--- src/rtl/shift_seq_pkg.sv ---
// Shared types and USR mode encodings for the shift sequencer.
// The rotate feature is enabled by defining SHIFT_SEQ_ROTATE_EN.
package shift_seq_pkg;

  typedef enum logic [1:0] {
    IDLE  = 2'b00,
    LOAD  = 2'b01,
    SHIFT = 2'b10,
    DONE  = 2'b11
  } state_t;

  localparam logic [1:0] MODE_HOLD = 2'b00;
  localparam logic [1:0] MODE_SHR  = 2'b01;
  localparam logic [1:0] MODE_SHL  = 2'b10;
  localparam logic [1:0] MODE_LOAD = 2'b11;

  function automatic logic is_shift_op(input logic [1:0] op);
    return (op == MODE_SHR) || (op == MODE_SHL);
  endfunction

endpackage

--- src/rtl/shift_seq_counter.sv ---
// Loadable down-counter holding the remaining shift count; last flags remaining==1.
module shift_seq_counter #(
  parameter int CNT_W = 3
) (
  input  logic             clk,
  input  logic             rst,
  input  logic             load,
  input  logic [CNT_W-1:0] load_val,
  input  logic             dec,
  output logic [CNT_W-1:0] count,
  output logic             last
);

  // NOTE: sequential state uses non-blocking assignments so every register
  // samples pre-edge values, independent of block ordering.
  always_ff @(posedge clk) begin
    if (rst) begin
      count <= '0;
    end else if (load) begin
      count <= load_val;
    end else if (dec && (count != '0)) begin
      count <= count - 1'b1;
    end
  end

  assign last = (count == CNT_W'(1));

endmodule

--- src/rtl/shift_sequencer.sv ---
// Command-driven sequencer for a universal shift register: optional load, N shifts, done pulse.
// Define SHIFT_SEQ_ROTATE_EN to make cmd_sin=1 select rotate (serial-in taken from usr_q).
module shift_sequencer
  import shift_seq_pkg::*;
#(
  parameter int WIDTH = 4,
  parameter int CNT_W = 3
) (
  input  logic             clk,
  input  logic             rst,
  input  logic             cmd_valid,
  output logic             cmd_ready,
  input  logic             cmd_load,
  input  logic [1:0]       cmd_op,
  input  logic [CNT_W-1:0] cmd_count,
  input  logic             cmd_sin,
  input  logic [WIDTH-1:0] cmd_data,
  input  logic [WIDTH-1:0] usr_q,
  output logic [1:0]       usr_sel,
  output logic             usr_shift_r,
  output logic             usr_shift_l,
  output logic [WIDTH-1:0] usr_d,
  output logic             busy,
  output logic             done
);

  state_t           state;
  logic [1:0]       op_r;
  logic             sin_r;
  logic [WIDTH-1:0] data_r;
  logic [CNT_W-1:0] remaining;
  logic             remaining_last;
  logic             accept;
  logic             serial_bit;

  assign cmd_ready = !rst && (state == IDLE);
  assign accept    = cmd_valid && cmd_ready;

  shift_seq_counter #(.CNT_W(CNT_W)) u_counter (
    .clk      (clk),
    .rst      (rst),
    .load     (accept),
    .load_val (cmd_count),
    .dec      (state == SHIFT),
    .count    (remaining),
    .last     (remaining_last)
  );

  always_ff @(posedge clk) begin
    if (rst) begin
      state  <= IDLE;
      op_r   <= MODE_HOLD;
      sin_r  <= 1'b0;
      data_r <= '0;
    end else begin
      case (state)
        IDLE: if (accept) begin
          op_r   <= cmd_op;
          sin_r  <= cmd_sin;
          data_r <= cmd_data;
          if (cmd_load)                                         state <= LOAD;
          else if (is_shift_op(cmd_op) && (cmd_count != '0))    state <= SHIFT;
          else                                                  state <= DONE;
        end
        LOAD:  state <= (is_shift_op(op_r) && (remaining != '0)) ? SHIFT : DONE;
        // remaining is never 0 here; the second term only guards against a stuck state
        SHIFT: if (remaining_last || (remaining == '0)) state <= DONE;
        DONE:  state <= IDLE;
        default: state <= IDLE;
      endcase
    end
  end

`ifdef SHIFT_SEQ_ROTATE_EN
  assign serial_bit = sin_r ? ((op_r == MODE_SHR) ? usr_q[0] : usr_q[WIDTH-1]) : 1'b0;
`else
  logic unused_usr_q;
  assign unused_usr_q = ^usr_q;
  assign serial_bit   = sin_r;
`endif

  // NOTE: every always_comb output gets a default first so no path leaves it
  // unassigned, which would otherwise infer a latch.
  always_comb begin
    usr_sel     = MODE_HOLD;
    usr_shift_r = 1'b0;
    usr_shift_l = 1'b0;
    busy        = 1'b0;
    done        = 1'b0;
    if (!rst) begin
      case (state)
        LOAD: begin
          usr_sel = MODE_LOAD;
          busy    = 1'b1;
        end
        SHIFT: begin
          usr_sel     = op_r;
          busy        = 1'b1;
          usr_shift_r = (op_r == MODE_SHR) && serial_bit;
          usr_shift_l = (op_r == MODE_SHL) && serial_bit;
        end
        DONE: begin
          busy = 1'b1;
          done = 1'b1;
        end
        default: ;
      endcase
    end
  end

  assign usr_d = data_r;

endmodule

--- config.mk ---
export PLATFORM = asap7
export DESIGN_NAME = shift_sequencer
export DESIGN_NICKNAME = d
export VERILOG_FILES = /design/src/rtl/shift_seq_pkg.sv /design/src/rtl/shift_seq_counter.sv /design/src/rtl/shift_sequencer.sv
export SDC_FILE = /design/constraint.sdc
export NUM_CORES = 1
export LEC_CHECK = 0
export BUFFER_PORTS_ARGS = -buffer_cell BUFx2_ASAP7_75t_R
export CAP_MARGIN = 10
export CORE_AREA = 1.2 1.2 5.7 5.9
export CORNER = TC
export CTS_CLUSTER_SIZE = 30
export DETAILED_ROUTE_END_ITERATION = 8
export DIE_AREA = 0 0 6.9 7.1
export PLACE_DENSITY = 0.82
export SYNTH_ARGS = -nofsm -noshare
export SYNTH_HDL_FRONTEND = slang
export SYNTH_SLANG_ARGS = --single-unit
--- constraint.sdc ---
# times in ps, capacitances in fF
create_clock -name clk -period 430 [get_ports clk]
set_input_delay 86 -clock clk [delete_from_list [all_inputs] [get_ports clk]]
set_output_delay 86 -clock clk [all_outputs]
set_load 1 [all_outputs]
==> results by group, run 1 <==
Critical path
  – Crit path to: usr_sel[1]
  – Worst Path Max Fanout: 12
  – Critical path endpoint category: output pin
  – Worst reg2reg endpoint: u_counter.count[1]$_SDFFE_PP0P_
  – Critical path arrival: 250 ps
  – Crit path launch: state[0]$_SDFFE_PP0P_
  – Type of the worst setup path: reg2out
  – Slowest-stage cell, CP: DFFHQNx1
  – CP max stage delay: 94 ps
  – Startpoint types: flop
  – FF-to-FF setup slack: 171 ps
  – R2R cell count: 4
  – FF-to-FF Start: state[0]$_SDFFE_PP0P_
  – Cells along the critical path: INVx1, OR3x1, AOI21x1, BUFx2
  – CP Data Required Time: 344 ps

Synthesis
  – Seq/Total Area, Yosys: 0.344
  – Mapped Cells: 84
  – Register bit total from synthesis: 12
  – Netlist Area Pre-Place: 10.2 um^2
  – Synth async-reset ratio: 0
  – Synth unique cells: 23
  – Top FF cell, synth: DFFHQNx1
  – Most instantiated cells after synthesis: DFFHQNx1, INVx1, AND3x1
  – Syn nets: 102
  – Synth Warn #: 1
  – Leading post-synthesis cells by cell area: DFFHQNx1, AND3x1, AO21x2, OR3x1, OA211x2
  – Top cell type's share of synthesized area: 0.344
  – Mapped Avg Cell Area: 0.121 um^2
  – Area leader, netlist: DFFHQNx1

Detailed routing
  – Post-route antenna net violation count: 0
  – WL/cell: 1.31 um
  – First-pass iteration count of the detailed router: 2
  – DRT Wirelength: 183 um
  – DR iter-0 viols: 13
  – Via/cell ratio: 5.76
  – Vias post-DR: 807
  – Drc violations: 0

GRT
  – Vias in the first global route: 780
  – Largest net degree at the start of global routing: 15
  – First-pass GRT wire length: 304 um
  – Tot GR Track Use: 0.0475
  – Grt total ovfl: 0

Floorplan
  – Core ar.: 19.1 um^2
  – DIE WIDTH: 6.90 um
  – IO Pins: 29
  – DIE HEIGHT: 7.10 um
  – Initial Util: 0.531
  – Cell Rows: 16
  – Die area: 49.0 um^2

Power and ir drop
  – VDD IR max: 2050 uV
  – Switching share of power: 0.317
  – Pint: 0.0000659 W
  – Leakage power: 10.7 nW
  – Power Total: 0.0000966 W
  – PD cells: 7620 nW/um^2
  – Logic pwr share: 0.315
  – Sw power: 0.0000306 W
  – Clock power frac: 0.236
  – Seq pwr share: 0.449

Final layout
  – Final antenna diode count: 0
  – Layout net count: 127
  – Sequential cell area: 3.50 um^2
  – Layout cell share with drive strength beyond 1: 0.426
  – Area grow syn2layout: 24.7%
  – Non-filler cells, final: 140
  – Layout fillers: 106
  – Area of the multi-input gates: 5.48 um^2

Status
  – Status: completed

Clock tree
  – Clock sink count: 12
  – Worst-skew pair later-pin latency: 41 ps
  – Clock slew at reported path FFs: 24 ps
  – # Post-CTS Setup Buffers: 0
  – Cts bufs inserted: 3
  – # resized after CTS: 0
  – Post-CTS Hold Buffers: 0
  – H-tree levels: 1
  – Root Buffer: BUFx2
  – CTS tree: done
  – Clock tree buffer depth: 2

STA
  – Final Skew: 2.73 ps
  – Final Hold Viols: 0
  – Unrepaired setup endpoints after global routing: false
  – Post-layout min period: 336 ps
  – Pins Over Slew Limit: 0
  – Period utilisation layout: 0.782
  – Setup_tns: 0 ps
  – Slew @ Worst Pin: 97.1 ps
  – Max Freq: 2970 MHz
  – Worst slew margin: 0.697
  – Final setup vio count: 0

Placement
  – Buffers on Ports: 24
  – Placed Cells: 136
  – Final HPWL DP: 144 um
  – Final GP Congestion: 0.476

Flow run
  – Max Cap Violations: 0

Min path
  – Hold Crit Class: in2reg
  – Hold path depth: 2
[state kept, by name, indices dropped and copies added (netlist names)]
signal	count
state	2
u_counter.count	3
serial_bit	1
op_r	2
usr_d	4
[kinds of logic after synthesis]
family                    share of synthesized area
xor gates and xnor gates                     0.0316
buffers and inverters                         0.116
and+or+nand+nor                               0.293
AOI/OAI and AO/OA                             0.215
DFF                                           0.344
[worst min-delay path by stage]
stage                            start                 endpoint
4_1_cts                    cmd_data[0]    usr_d[0]$_SDFFE_PP0P_
3_5_place_dp     usr_d[0]$_SDFFE_PP0P_    usr_d[0]$_SDFFE_PP0P_
3_3_place_gp     usr_d[0]$_SDFFE_PP0P_    usr_d[0]$_SDFFE_PP0P_
5_1_grt                    cmd_data[0]    usr_d[0]$_SDFFE_PP0P_
2_1_floorplan  serial_bit$_SDFFE_PP0P_  serial_bit$_SDFFE_PP0P_
6_report                   cmd_data[0]    usr_d[0]$_SDFFE_PP0P_
[per-stage QoR]
stage / utilization / hold slack, ps / instance area [um^2] / setup slack [ps]
5_1_grt: 0.662 / 62.1 / 12.7 / 84.1
6_report: 0.662 / 63.7 / 12.7 / 93.7
4_1_cts: 0.662 / 63.6 / 12.7 / 94.8
2_1_floorplan: - / 76.3 / 10.2 / 169
3_5_place_dp: 0.645 / 76.3 / 12.3 / 115
3_3_place_gp: 0.645 / 75.9 / 12.3 / 116
[final cells by class]
cell class | count | share of cell area
Multi-Input combinational cell | 54 | 0.433
Sequential cell | 12 | 0.276
Timing Repair Buffer | 25 | 0.145
Tap cell | 32 | 0.0736
Inverter | 13 | 0.0460
Clock buffer | 4 | 0.0265
[placed cells by master (no fill, tap or decap), types with 3 or more instances in the layout]
cell type | Yosys | final
AND3x1 | 11 | 11
AND4x1 | 3 | 3
AO21x2 | 6 | 6
AOI21x1 | 4 | 4
BUFx2 | 1 | 27
DFFHQNx1 | 12 | 12
INVx1 | 12 | 12
NAND2x1 | 4 | 4
OA211x2 | 5 | 5
OAI21x1 | 3 | 3
OR3x1 | 7 | 7
[critical path: cells and delay by family, from the launching register on]
family / cells / cell delay, ps
buffers and inverters: 2 / 63
DFF: 1 / 94
AOI/OAI and AO/OA: 1 / 12
and+or+nand+nor: 1 / 38
[power groups by stage]
stage                     Combinational (W)  Sequential, W  Clock (W)
final                             0.0000304      0.0000434  0.0000228
after global routing              0.0000322      0.0000437  0.0000240
after CTS                         0.0000307      0.0000433  0.0000229
after detailed placement          0.0000306      0.0000447          0
after global placement            0.0000303      0.0000446          0
after floorplan                   0.0000263      0.0000438          0
[layer usage]
metal	up-vias	GRT usage	part of all wire	wire length, um
M2	421	0.0996	0.42	76
M7	-	0	0	0
M5	0	0.0229	0.066	12
M6	0	0	0	0
M3	39	0.0822	0.42	77
M1	337	-	-	-
M4	10	0.0300	0.093	17
No activity file was read; power rests on OpenSTA's default activity.
==> inputs of run 2 (changes only) <==
--- a/config.mk
+++ b/config.mk
@@ -5,14 +5,15 @@
 export SDC_FILE = /design/constraint.sdc
 export NUM_CORES = 1
 export LEC_CHECK = 0
+export ABC_AREA = 1
 export BUFFER_PORTS_ARGS = -buffer_cell BUFx2_ASAP7_75t_R
 export CAP_MARGIN = 10
-export CORE_AREA = 1.2 1.2 5.7 5.9
+export CORE_AREA = 1.2 1.2 6.2 6.4
 export CORNER = TC
 export CTS_CLUSTER_SIZE = 30
 export DETAILED_ROUTE_END_ITERATION = 8
-export DIE_AREA = 0 0 6.9 7.1
-export PLACE_DENSITY = 0.82
+export DIE_AREA = 0 0 7.4 7.6
+export PLACE_DENSITY = 0.77
 export SYNTH_ARGS = -nofsm -noshare
 export SYNTH_HDL_FRONTEND = slang
 export SYNTH_SLANG_ARGS = --single-unit
==> constraint.sdc (replaced) <==
# times in ps, capacitances in fF
create_clock -name clk -period 310 [get_ports clk]
set_input_delay 62 -clock clk [delete_from_list [all_inputs] [get_ports clk]]
set_output_delay 62 -clock clk [all_outputs]
set_load 1 [all_outputs]
==> run 2 against run 1 <==
Clock-buffer cell count unchanged. Highest routed layer unchanged. Sequential share of layout area decreased by 3.4 points. Critical path depth increased by 1. Design area grew 15%. Non-clock buffer count up 1. Hold slack got worse by 31 ps. Flip-flop and latch count unchanged. Sequential power increased by 45%.
==> results by group, run 2 <==
Status
  – Status: completed

Final layout
  – Max reg flops: 4 (unchanged)
  – Layout fillers: 159 (+50%)
  – Final instance area: 14.6 um^2 (+15%)
  – Commonest non-fill, non-tap cell in the layout: BUFx2
  – Layout net count: 142 (+12%)
  – Layout cell share with drive strength beyond 1: 0.350 (-0.0763)
  – Most frequent cells in the layout: BUFx2, INVx1, OAI21x1, AOI21x1, DFFHQNx1
  – Area grow syn2layout: 20.9%
  – Final antenna diode count: 0 (unchanged)

Placement
  – Setup slack after placement: 47.4 ps (-67.3 ps)
  – Final HPWL DP: 176 um (+22%)
  – Placed inst area: 14.1 um^2 (+15%)
  – Buffers on Ports: 24 (unchanged)
  – Final GP Congestion: 0.457 (-3.9%)

Floorplan
  – Cell Rows: 18 (+2)
  – DIE WIDTH: 7.40 um (+7.2%)
  – Die area: 56.2 um^2 (+15%)
  – Initial Util: 0.505 (-0.0257)
  – DIE HEIGHT: 7.60 um (+7.0%)
  – Core ar.: 23.9 um^2 (+25%)
  – IO Pins: 29 (unchanged)

Synthesis
  – Leading post-synthesis cells by cell area: DFFHQNx1, AOI21x1, OAI21x1, INVx1, NAND2x1
  – Netlist Area Pre-Place: 12.1 um^2 (+19%)
  – Synth unique cells: 21 (-8.7%)
  – Mapped Avg Cell Area: 0.124 um^2 (+2.9%)
  – Top FF cell, synth: DFFHQNx1
  – Register bit total from synthesis: 12 (unchanged)
  – Top cell type's share of synthesized area: 0.290 (-0.0545)
  – Seq/Total Area, Yosys: 0.290 (-0.0545)
  – Mapped Cells: 97 (+15%)
  – Most instantiated cells after synthesis: INVx1, AOI21x1, DFFHQNx1, OAI21x1
  – Area leader, netlist: DFFHQNx1
  – Syn nets: 115 (+13%)
  – Synth Warn #: 1 (unchanged)
  – Synth async-reset ratio: 0 (unchanged)
  – Most frequent cell after synthesis: INVx1

STA
  – Hold Slack: 32.6 ps (-31.0 ps)
  – Final Skew: 2.87 ps (+0.138 ps)
  – Slew @ Worst Pin: 86.2 ps (-10.9 ps)
  – Period utilisation layout: 0.951
  – Setup_tns: 0 ps (unchanged)
  – Post-layout min period: 295 ps
  – Final Hold Viols: 0 (unchanged)
  – Final setup vio count: 0 (unchanged)
  – Worst slew margin: 0.731 (+0.0342)
  – Unrepaired setup endpoints after global routing: false
  – Max Freq: 3390 MHz
  – Final Worst Setup Slack: 15.1 ps (-78.6 ps)
  – Pins Over Slew Limit: 0 (unchanged)

Critical path
  – Startpoint types: flop
  – Critical path endpoint category: output pin
  – Type of the worst setup path: reg2out
  – CP Data Required Time: 248 ps (-96 ps)
  – Worst Path Max Fanout: 4 (-8)
  – Critical path arrival: 233 ps (-17 ps)
  – FF-to-FF setup slack: 70 ps (-101 ps)

Clock tree
  – Clock sink count: 12 (unchanged)
  – Cts bufs inserted: 3 (unchanged)
  – Root Buffer: BUFx2
  – Clock slew at reported path FFs: 23 ps (about the same)
  – CTS tree: done
  – H-tree levels: 1 (unchanged)
  – Clock tree buffer depth: 2 (unchanged)
  – Worst-skew pair later-pin latency: 42 ps (about the same)

Power and ir drop
  – VDD IR max: 3640 uV (+78%)
  – PD cells: 10600 nW/um^2 (+39%)
  – Leakage power: 11.2 nW (+4.2%)
  – Power Total: 0.000154 W (+60%)

Min path
  – Hold Crit Class: in2reg

Detailed routing
  – M4 wire len: 14 um (-18%)
  – Post-route antenna net violation count: 0 (unchanged)
  – DR iter-0 viols: 38 (+25)
  – First-pass iteration count of the detailed router: 2 (unchanged)
  – M3 wire len: 99 um (+29%)
  – WL/cell: 1.28 um (-1.8%)
  – Drc violations: 0 (unchanged)
  – Post-route M2 wirelength: 66 um (-13%)
  – Via/cell ratio: 5.43 (-5.7%)
  – DRT Wirelength: 204 um (+11%)
  – Vias post-DR: 864 (+7.1%)

GRT
  – Grt total ovfl: 0 (unchanged)
  – First-pass GRT wire length: 346 um (+14%)
  – Vias in the first global route: 870 (+12%)
  – Largest net degree at the start of global routing: 17 (+2)
  – Tot GR Track Use: 0.0491 (+0.00163)

Flow run
  – Max Cap Violations: 0 (unchanged)
==> run 2: layout make-up <==
type,count,area [um^2],share of cell area
Multi-Input combinational cell,63,6.97,0.478
Sequential cell,12,3.53,0.242
Timing Repair Buffer,26,1.92,0.132
Tap cell,36,1.05,0.0719
Inverter,18,0.787,0.0539
Clock buffer,4,0.335,0.0230
==> run 2: critical path: stages (launching register included) <==
cell and delay (ps):
DFFHQNx2 72, INVx1 21, NAND2x1 23, AND3x1 33, OA21x2 23, BUFx2 18
==> run 2: metrics by stage <==
| stage | util | instances |
|---|---|---|
| global placement | 0.592 | 154 |
| CTS | 0.607 | 158 |
| finish | 0.611 | 159 |
| floorplan | - | 97 |
| detailed placement | 0.592 | 154 |
| global route | 0.611 | 159 |
==> run 2: worst paths after layout <==
check / start / endpoint / depth (start not counted)
min reg2reg: usr_d[1]$_SDFFE_PP0P_ / usr_d[1]$_SDFFE_PP0P_ / 1
max: state[0]$_SDFFE_PP0P_ / usr_sel[0] / 5
min: cmd_load / state[1]$_SDFFE_PP0P_ / 2
max reg2reg: state[0]$_SDFFE_PP0P_ / u_counter.count[2]$_SDFFE_PP0P_ / 6
==> run 2: logic make-up after synthesis <==
| family | Yosys count | share of synthesized area |
|---|---|---|
| xor+xnor | 5 | 0.0664 |
| compound gates | 30 | 0.285 |
| flops | 12 | 0.290 |
| simple gates | 28 | 0.226 |
| buf+inv | 22 | 0.133 |
==> run 2: per-layer routing <==
| metal | share of wire | up-vias | track usage |
|---|---|---|---|
| M1 | - | 359 | - |
| M2 | 0.32 | 436 | 0.0885 |
| M3 | 0.49 | 41 | 0.0943 |
| M4 | 0.069 | 28 | 0.0186 |
| M5 | 0.12 | 0 | 0.0404 |
| M6 | 0 | 0 | 0 |
| M7 | 0 | - | 0 |
==> run 2: where the power goes <==
| part | total (W) | switching [W] | internal [W] |
|---|---|---|---|
| Sequential | 0.0000631 | 0.00000756 | 0.0000555 |
| Clock | 0.0000320 | 0.0000162 | 0.0000158 |
| Combinational | 0.0000591 | 0.0000329 | 0.0000262 |
| Total | 0.000154 | 0.0000566 | 0.0000976 |
==> run 2: timing repair <==
item / CTS / global route
setup endpoints to repair: 2 / 2
hold buffers: 0 / 0
setup buffers: 0 / 1
pin swaps: 0 / 0
gates resized for setup: 1 / 1
==> inputs of run 3 (changes only) <==
--- a/config.mk
+++ b/config.mk
@@ -5,15 +5,15 @@
 export SDC_FILE = /design/constraint.sdc
 export NUM_CORES = 1
 export LEC_CHECK = 0
-export ABC_AREA = 1
+export ABC_AREA = 0
 export BUFFER_PORTS_ARGS = -buffer_cell BUFx2_ASAP7_75t_R
 export CAP_MARGIN = 10
-export CORE_AREA = 1.2 1.2 6.2 6.4
+export CORE_AREA = 1.2 1.2 5.9 6.1
 export CORNER = TC
 export CTS_CLUSTER_SIZE = 30
 export DETAILED_ROUTE_END_ITERATION = 8
-export DIE_AREA = 0 0 7.4 7.6
-export PLACE_DENSITY = 0.77
+export DIE_AREA = 0 0 7.1 7.3
+export PLACE_DENSITY = 0.76
 export SYNTH_ARGS = -nofsm -noshare
 export SYNTH_HDL_FRONTEND = slang
 export SYNTH_SLANG_ARGS = --single-unit
==> run 3 against run 2 <==
Clock power is essentially flat. Critical path depth shrank 1. Clock-buffer cell count is the same. Global-route usage grew 0.15 points. Via count shrank 2.9%. Combinational power shrank 25%. Flip-flop and latch count is the same. Cell count shrank 9.4%. Core utilization shrank 0.44 points. First-iteration DRC count shrank 39%. Clock skew grew 0.18 ps. Critical path type unchanged. Largest power group unchanged.
==> results by group, run 3 (synthesis results as in run 1) <==
STA
  – Hold Slack: 38.0 ps (+5.44 ps)
  – Pins Over Slew Limit: 0 (unchanged)
  – Worst slew margin: 0.724 (-0.00671)
  – Final setup vio count: 0 (unchanged)
  – Period utilisation layout: 0.940 (-0.0112)
  – Post-layout min period: 291 ps (-3.46 ps)
  – Final Skew: 3.05 ps (+0.180 ps)
  – Setup_tns: 0 ps (unchanged)
  – Max Freq: 3430 MHz (+1.2%)
  – Final Hold Viols: 0 (unchanged)
  – Slew @ Worst Pin: 88.3 ps (+2.15 ps)
  – Unrepaired setup endpoints after global routing: false

Flow run
  – Max Cap Violations: 0 (unchanged)

Floorplan
  – Initial Util: 0.477 (-0.0288)
  – Cell Rows: 17 (-1)
  – Core ar.: 21.3 um^2 (-11%)
  – DIE HEIGHT: 7.30 um (-3.9%)
  – DIE WIDTH: 7.10 um (-4.1%)
  – Die area: 51.8 um^2 (-7.8%)
  – IO Pins: 29 (unchanged)

Critical path
  – Critical path endpoint category: output pin
  – Crit path launch: state[0]$_SDFFE_PP0P_
  – Type of the worst setup path: reg2out
  – Crit path to: usr_shift_l
  – FF-to-FF setup slack: 76 ps (+5 ps)
  – FF-to-FF Start: state[1]$_SDFFE_PP0P_
  – CP max stage delay: 72 ps (about the same)
  – Slowest-stage cell, CP: DFFHQNx1
  – Worst Path Max Fanout: 9 (+5)
  – Worst reg2reg endpoint: u_counter.count[1]$_SDFFE_PP0P_
  – R2R cell count: 4 (-2)
  – Startpoint types: flop
  – Cells along the critical path: BUFx3, AND4x1, AND3x1, BUFx2
  – Critical path arrival: 229 ps (-3 ps)
  – CP Data Required Time: 248 ps (about the same)

Clock tree
  – # Post-CTS Setup Buffers: 0 (unchanged)
  – Clock slew at reported path FFs: 25 ps (+2 ps)
  – Worst-skew pair later-pin latency: 42 ps (about the same)
  – H-tree levels: 1 (unchanged)
  – Clock sink count: 12 (unchanged)
  – CTS tree: done
  – Root Buffer: BUFx2
  – Clock tree buffer depth: 2 (unchanged)
  – Cts bufs inserted: 3 (unchanged)

GRT
  – Vias in the first global route: 803 (-7.7%)
  – Tot GR Track Use: 0.0506 (+0.00150)
  – First-pass GRT wire length: 331 um (-4.3%)
  – Grt total ovfl: 0 (unchanged)
  – Largest net degree at the start of global routing: 14 (-3)

Placement
  – Final GP Congestion: 0.473 (+3.4%)
  – Final HPWL DP: 155 um (-12%)
  – Buffers on Ports: 24 (unchanged)

Detailed routing
  – Vias post-DR: 839 (-2.9%)
  – First-pass iteration count of the detailed router: 2 (unchanged)
  – Post-route antenna net violation count: 0 (unchanged)
  – Drc violations: 0 (unchanged)
  – DR iter-0 viols: 23 (-39%)
  – Via/cell ratio: 5.83 (+7.2%)
  – DRT Wirelength: 195 um (-4.4%)
  – WL/cell: 1.35 um (+5.5%)

Min path
  – Hold Crit Class: in2reg

Final layout
  – Most frequent cells in the layout: BUFx2, INVx1, AND3x1, DFFHQNx1, OR3x1
  – Max reg flops: 4 (unchanged)
  – Area grow syn2layout: 27.3%
  – Commonest non-fill, non-tap cell in the layout: BUFx2
  – Fin util: 0.607 (-0.00441)
  – Layout cell share with drive strength beyond 1: 0.455 (+0.105)
  – Final antenna diode count: 0 (unchanged)
  – Layout net count: 129 (-9.2%)

Power and ir drop
  – PD cells: 10500 nW/um^2 (-0.30%)
  – VDD IR max: 3190 uV (-12%)
  – Leakage power: 11.1 nW (-1.2%)

Status
  – Status: completed
-- run 3: cell count changes in the layout (fill, tap and decap cells not counted), sizes merged, moves of 6 or more --
cell,delta
OAI21,-9
NOR2,-8
OR3,+7
NAND2,-6
AND3,+8
AOI21,-8
-- run 3: what timing repair did --
item,4_1_cts,5_1_grt
hold buffers,0,0
resized for setup,0,2
hold endpoints to repair,0,0
endpoints found under the setup margin,0,2
-- run 3: where the power goes --
group	internal, W	leakage (nW)	switching, W
Combinational	0.0000229	7.97	0.0000212
Sequential	0.0000540	2.74	0.00000607
Clock	0.0000158	0.341	0.0000162
Total	0.0000927	11.1	0.0000435
-- run 3: worst min path at each step --
stage / from / to / cells past startpoint
final: cmd_data[0] / usr_d[0]$_SDFFE_PP0P_ / 2
after detailed placement: usr_d[0]$_SDFFE_PP0P_ / usr_d[0]$_SDFFE_PP0P_ / 3
after global routing: cmd_data[0] / usr_d[0]$_SDFFE_PP0P_ / 2
after floorplan: cmd_count[1] / u_counter.count[1]$_SDFFE_PP0P_ / 2
after global placement: usr_d[0]$_SDFFE_PP0P_ / usr_d[0]$_SDFFE_PP0P_ / 3
after CTS: cmd_data[0] / usr_d[0]$_SDFFE_PP0P_ / 2
-- run 3: metal layers --
layer	track usage	wire length (um)
M2	0.104	75
M3	0.0921	90
M4	0.0268	21
M5	0.0266	8
M6	0	0
M7	0	0
-- run 3: layout make-up --
type	count	area (um^2)
fillers	128	8.38
multi-input cells	54	5.48
flip-flops and latches	12	3.51
repair buffers	27	2.01
well taps	34	0.991
inverters	13	0.598
clock buffers	4	0.335
-- run 3: stage by stage --
stage / worst slack [ps] / cells / total power, W / area [um^2]
finish: 18.6 / 144 / 0.000136 / 12.9
floorplan: 88.4 / 84 / 0.0000972 / 10.2
global route: 7.91 / 144 / 0.000142 / 12.9
CTS: 6.99 / 144 / 0.000136 / 12.9
detailed placement: 56.5 / 140 / 0.000106 / 12.6
global placement: 57.1 / 140 / 0.000105 / 12.6
-- run 3: worst max-delay path, delay by kind of cell (launching register included) --
| kind | cells | cell delay (ps) |
|---|---|---|
| buffers and inverters | 2 | 53 |
| and+or+nand+nor | 2 | 62 |
| DFF | 1 | 72 |
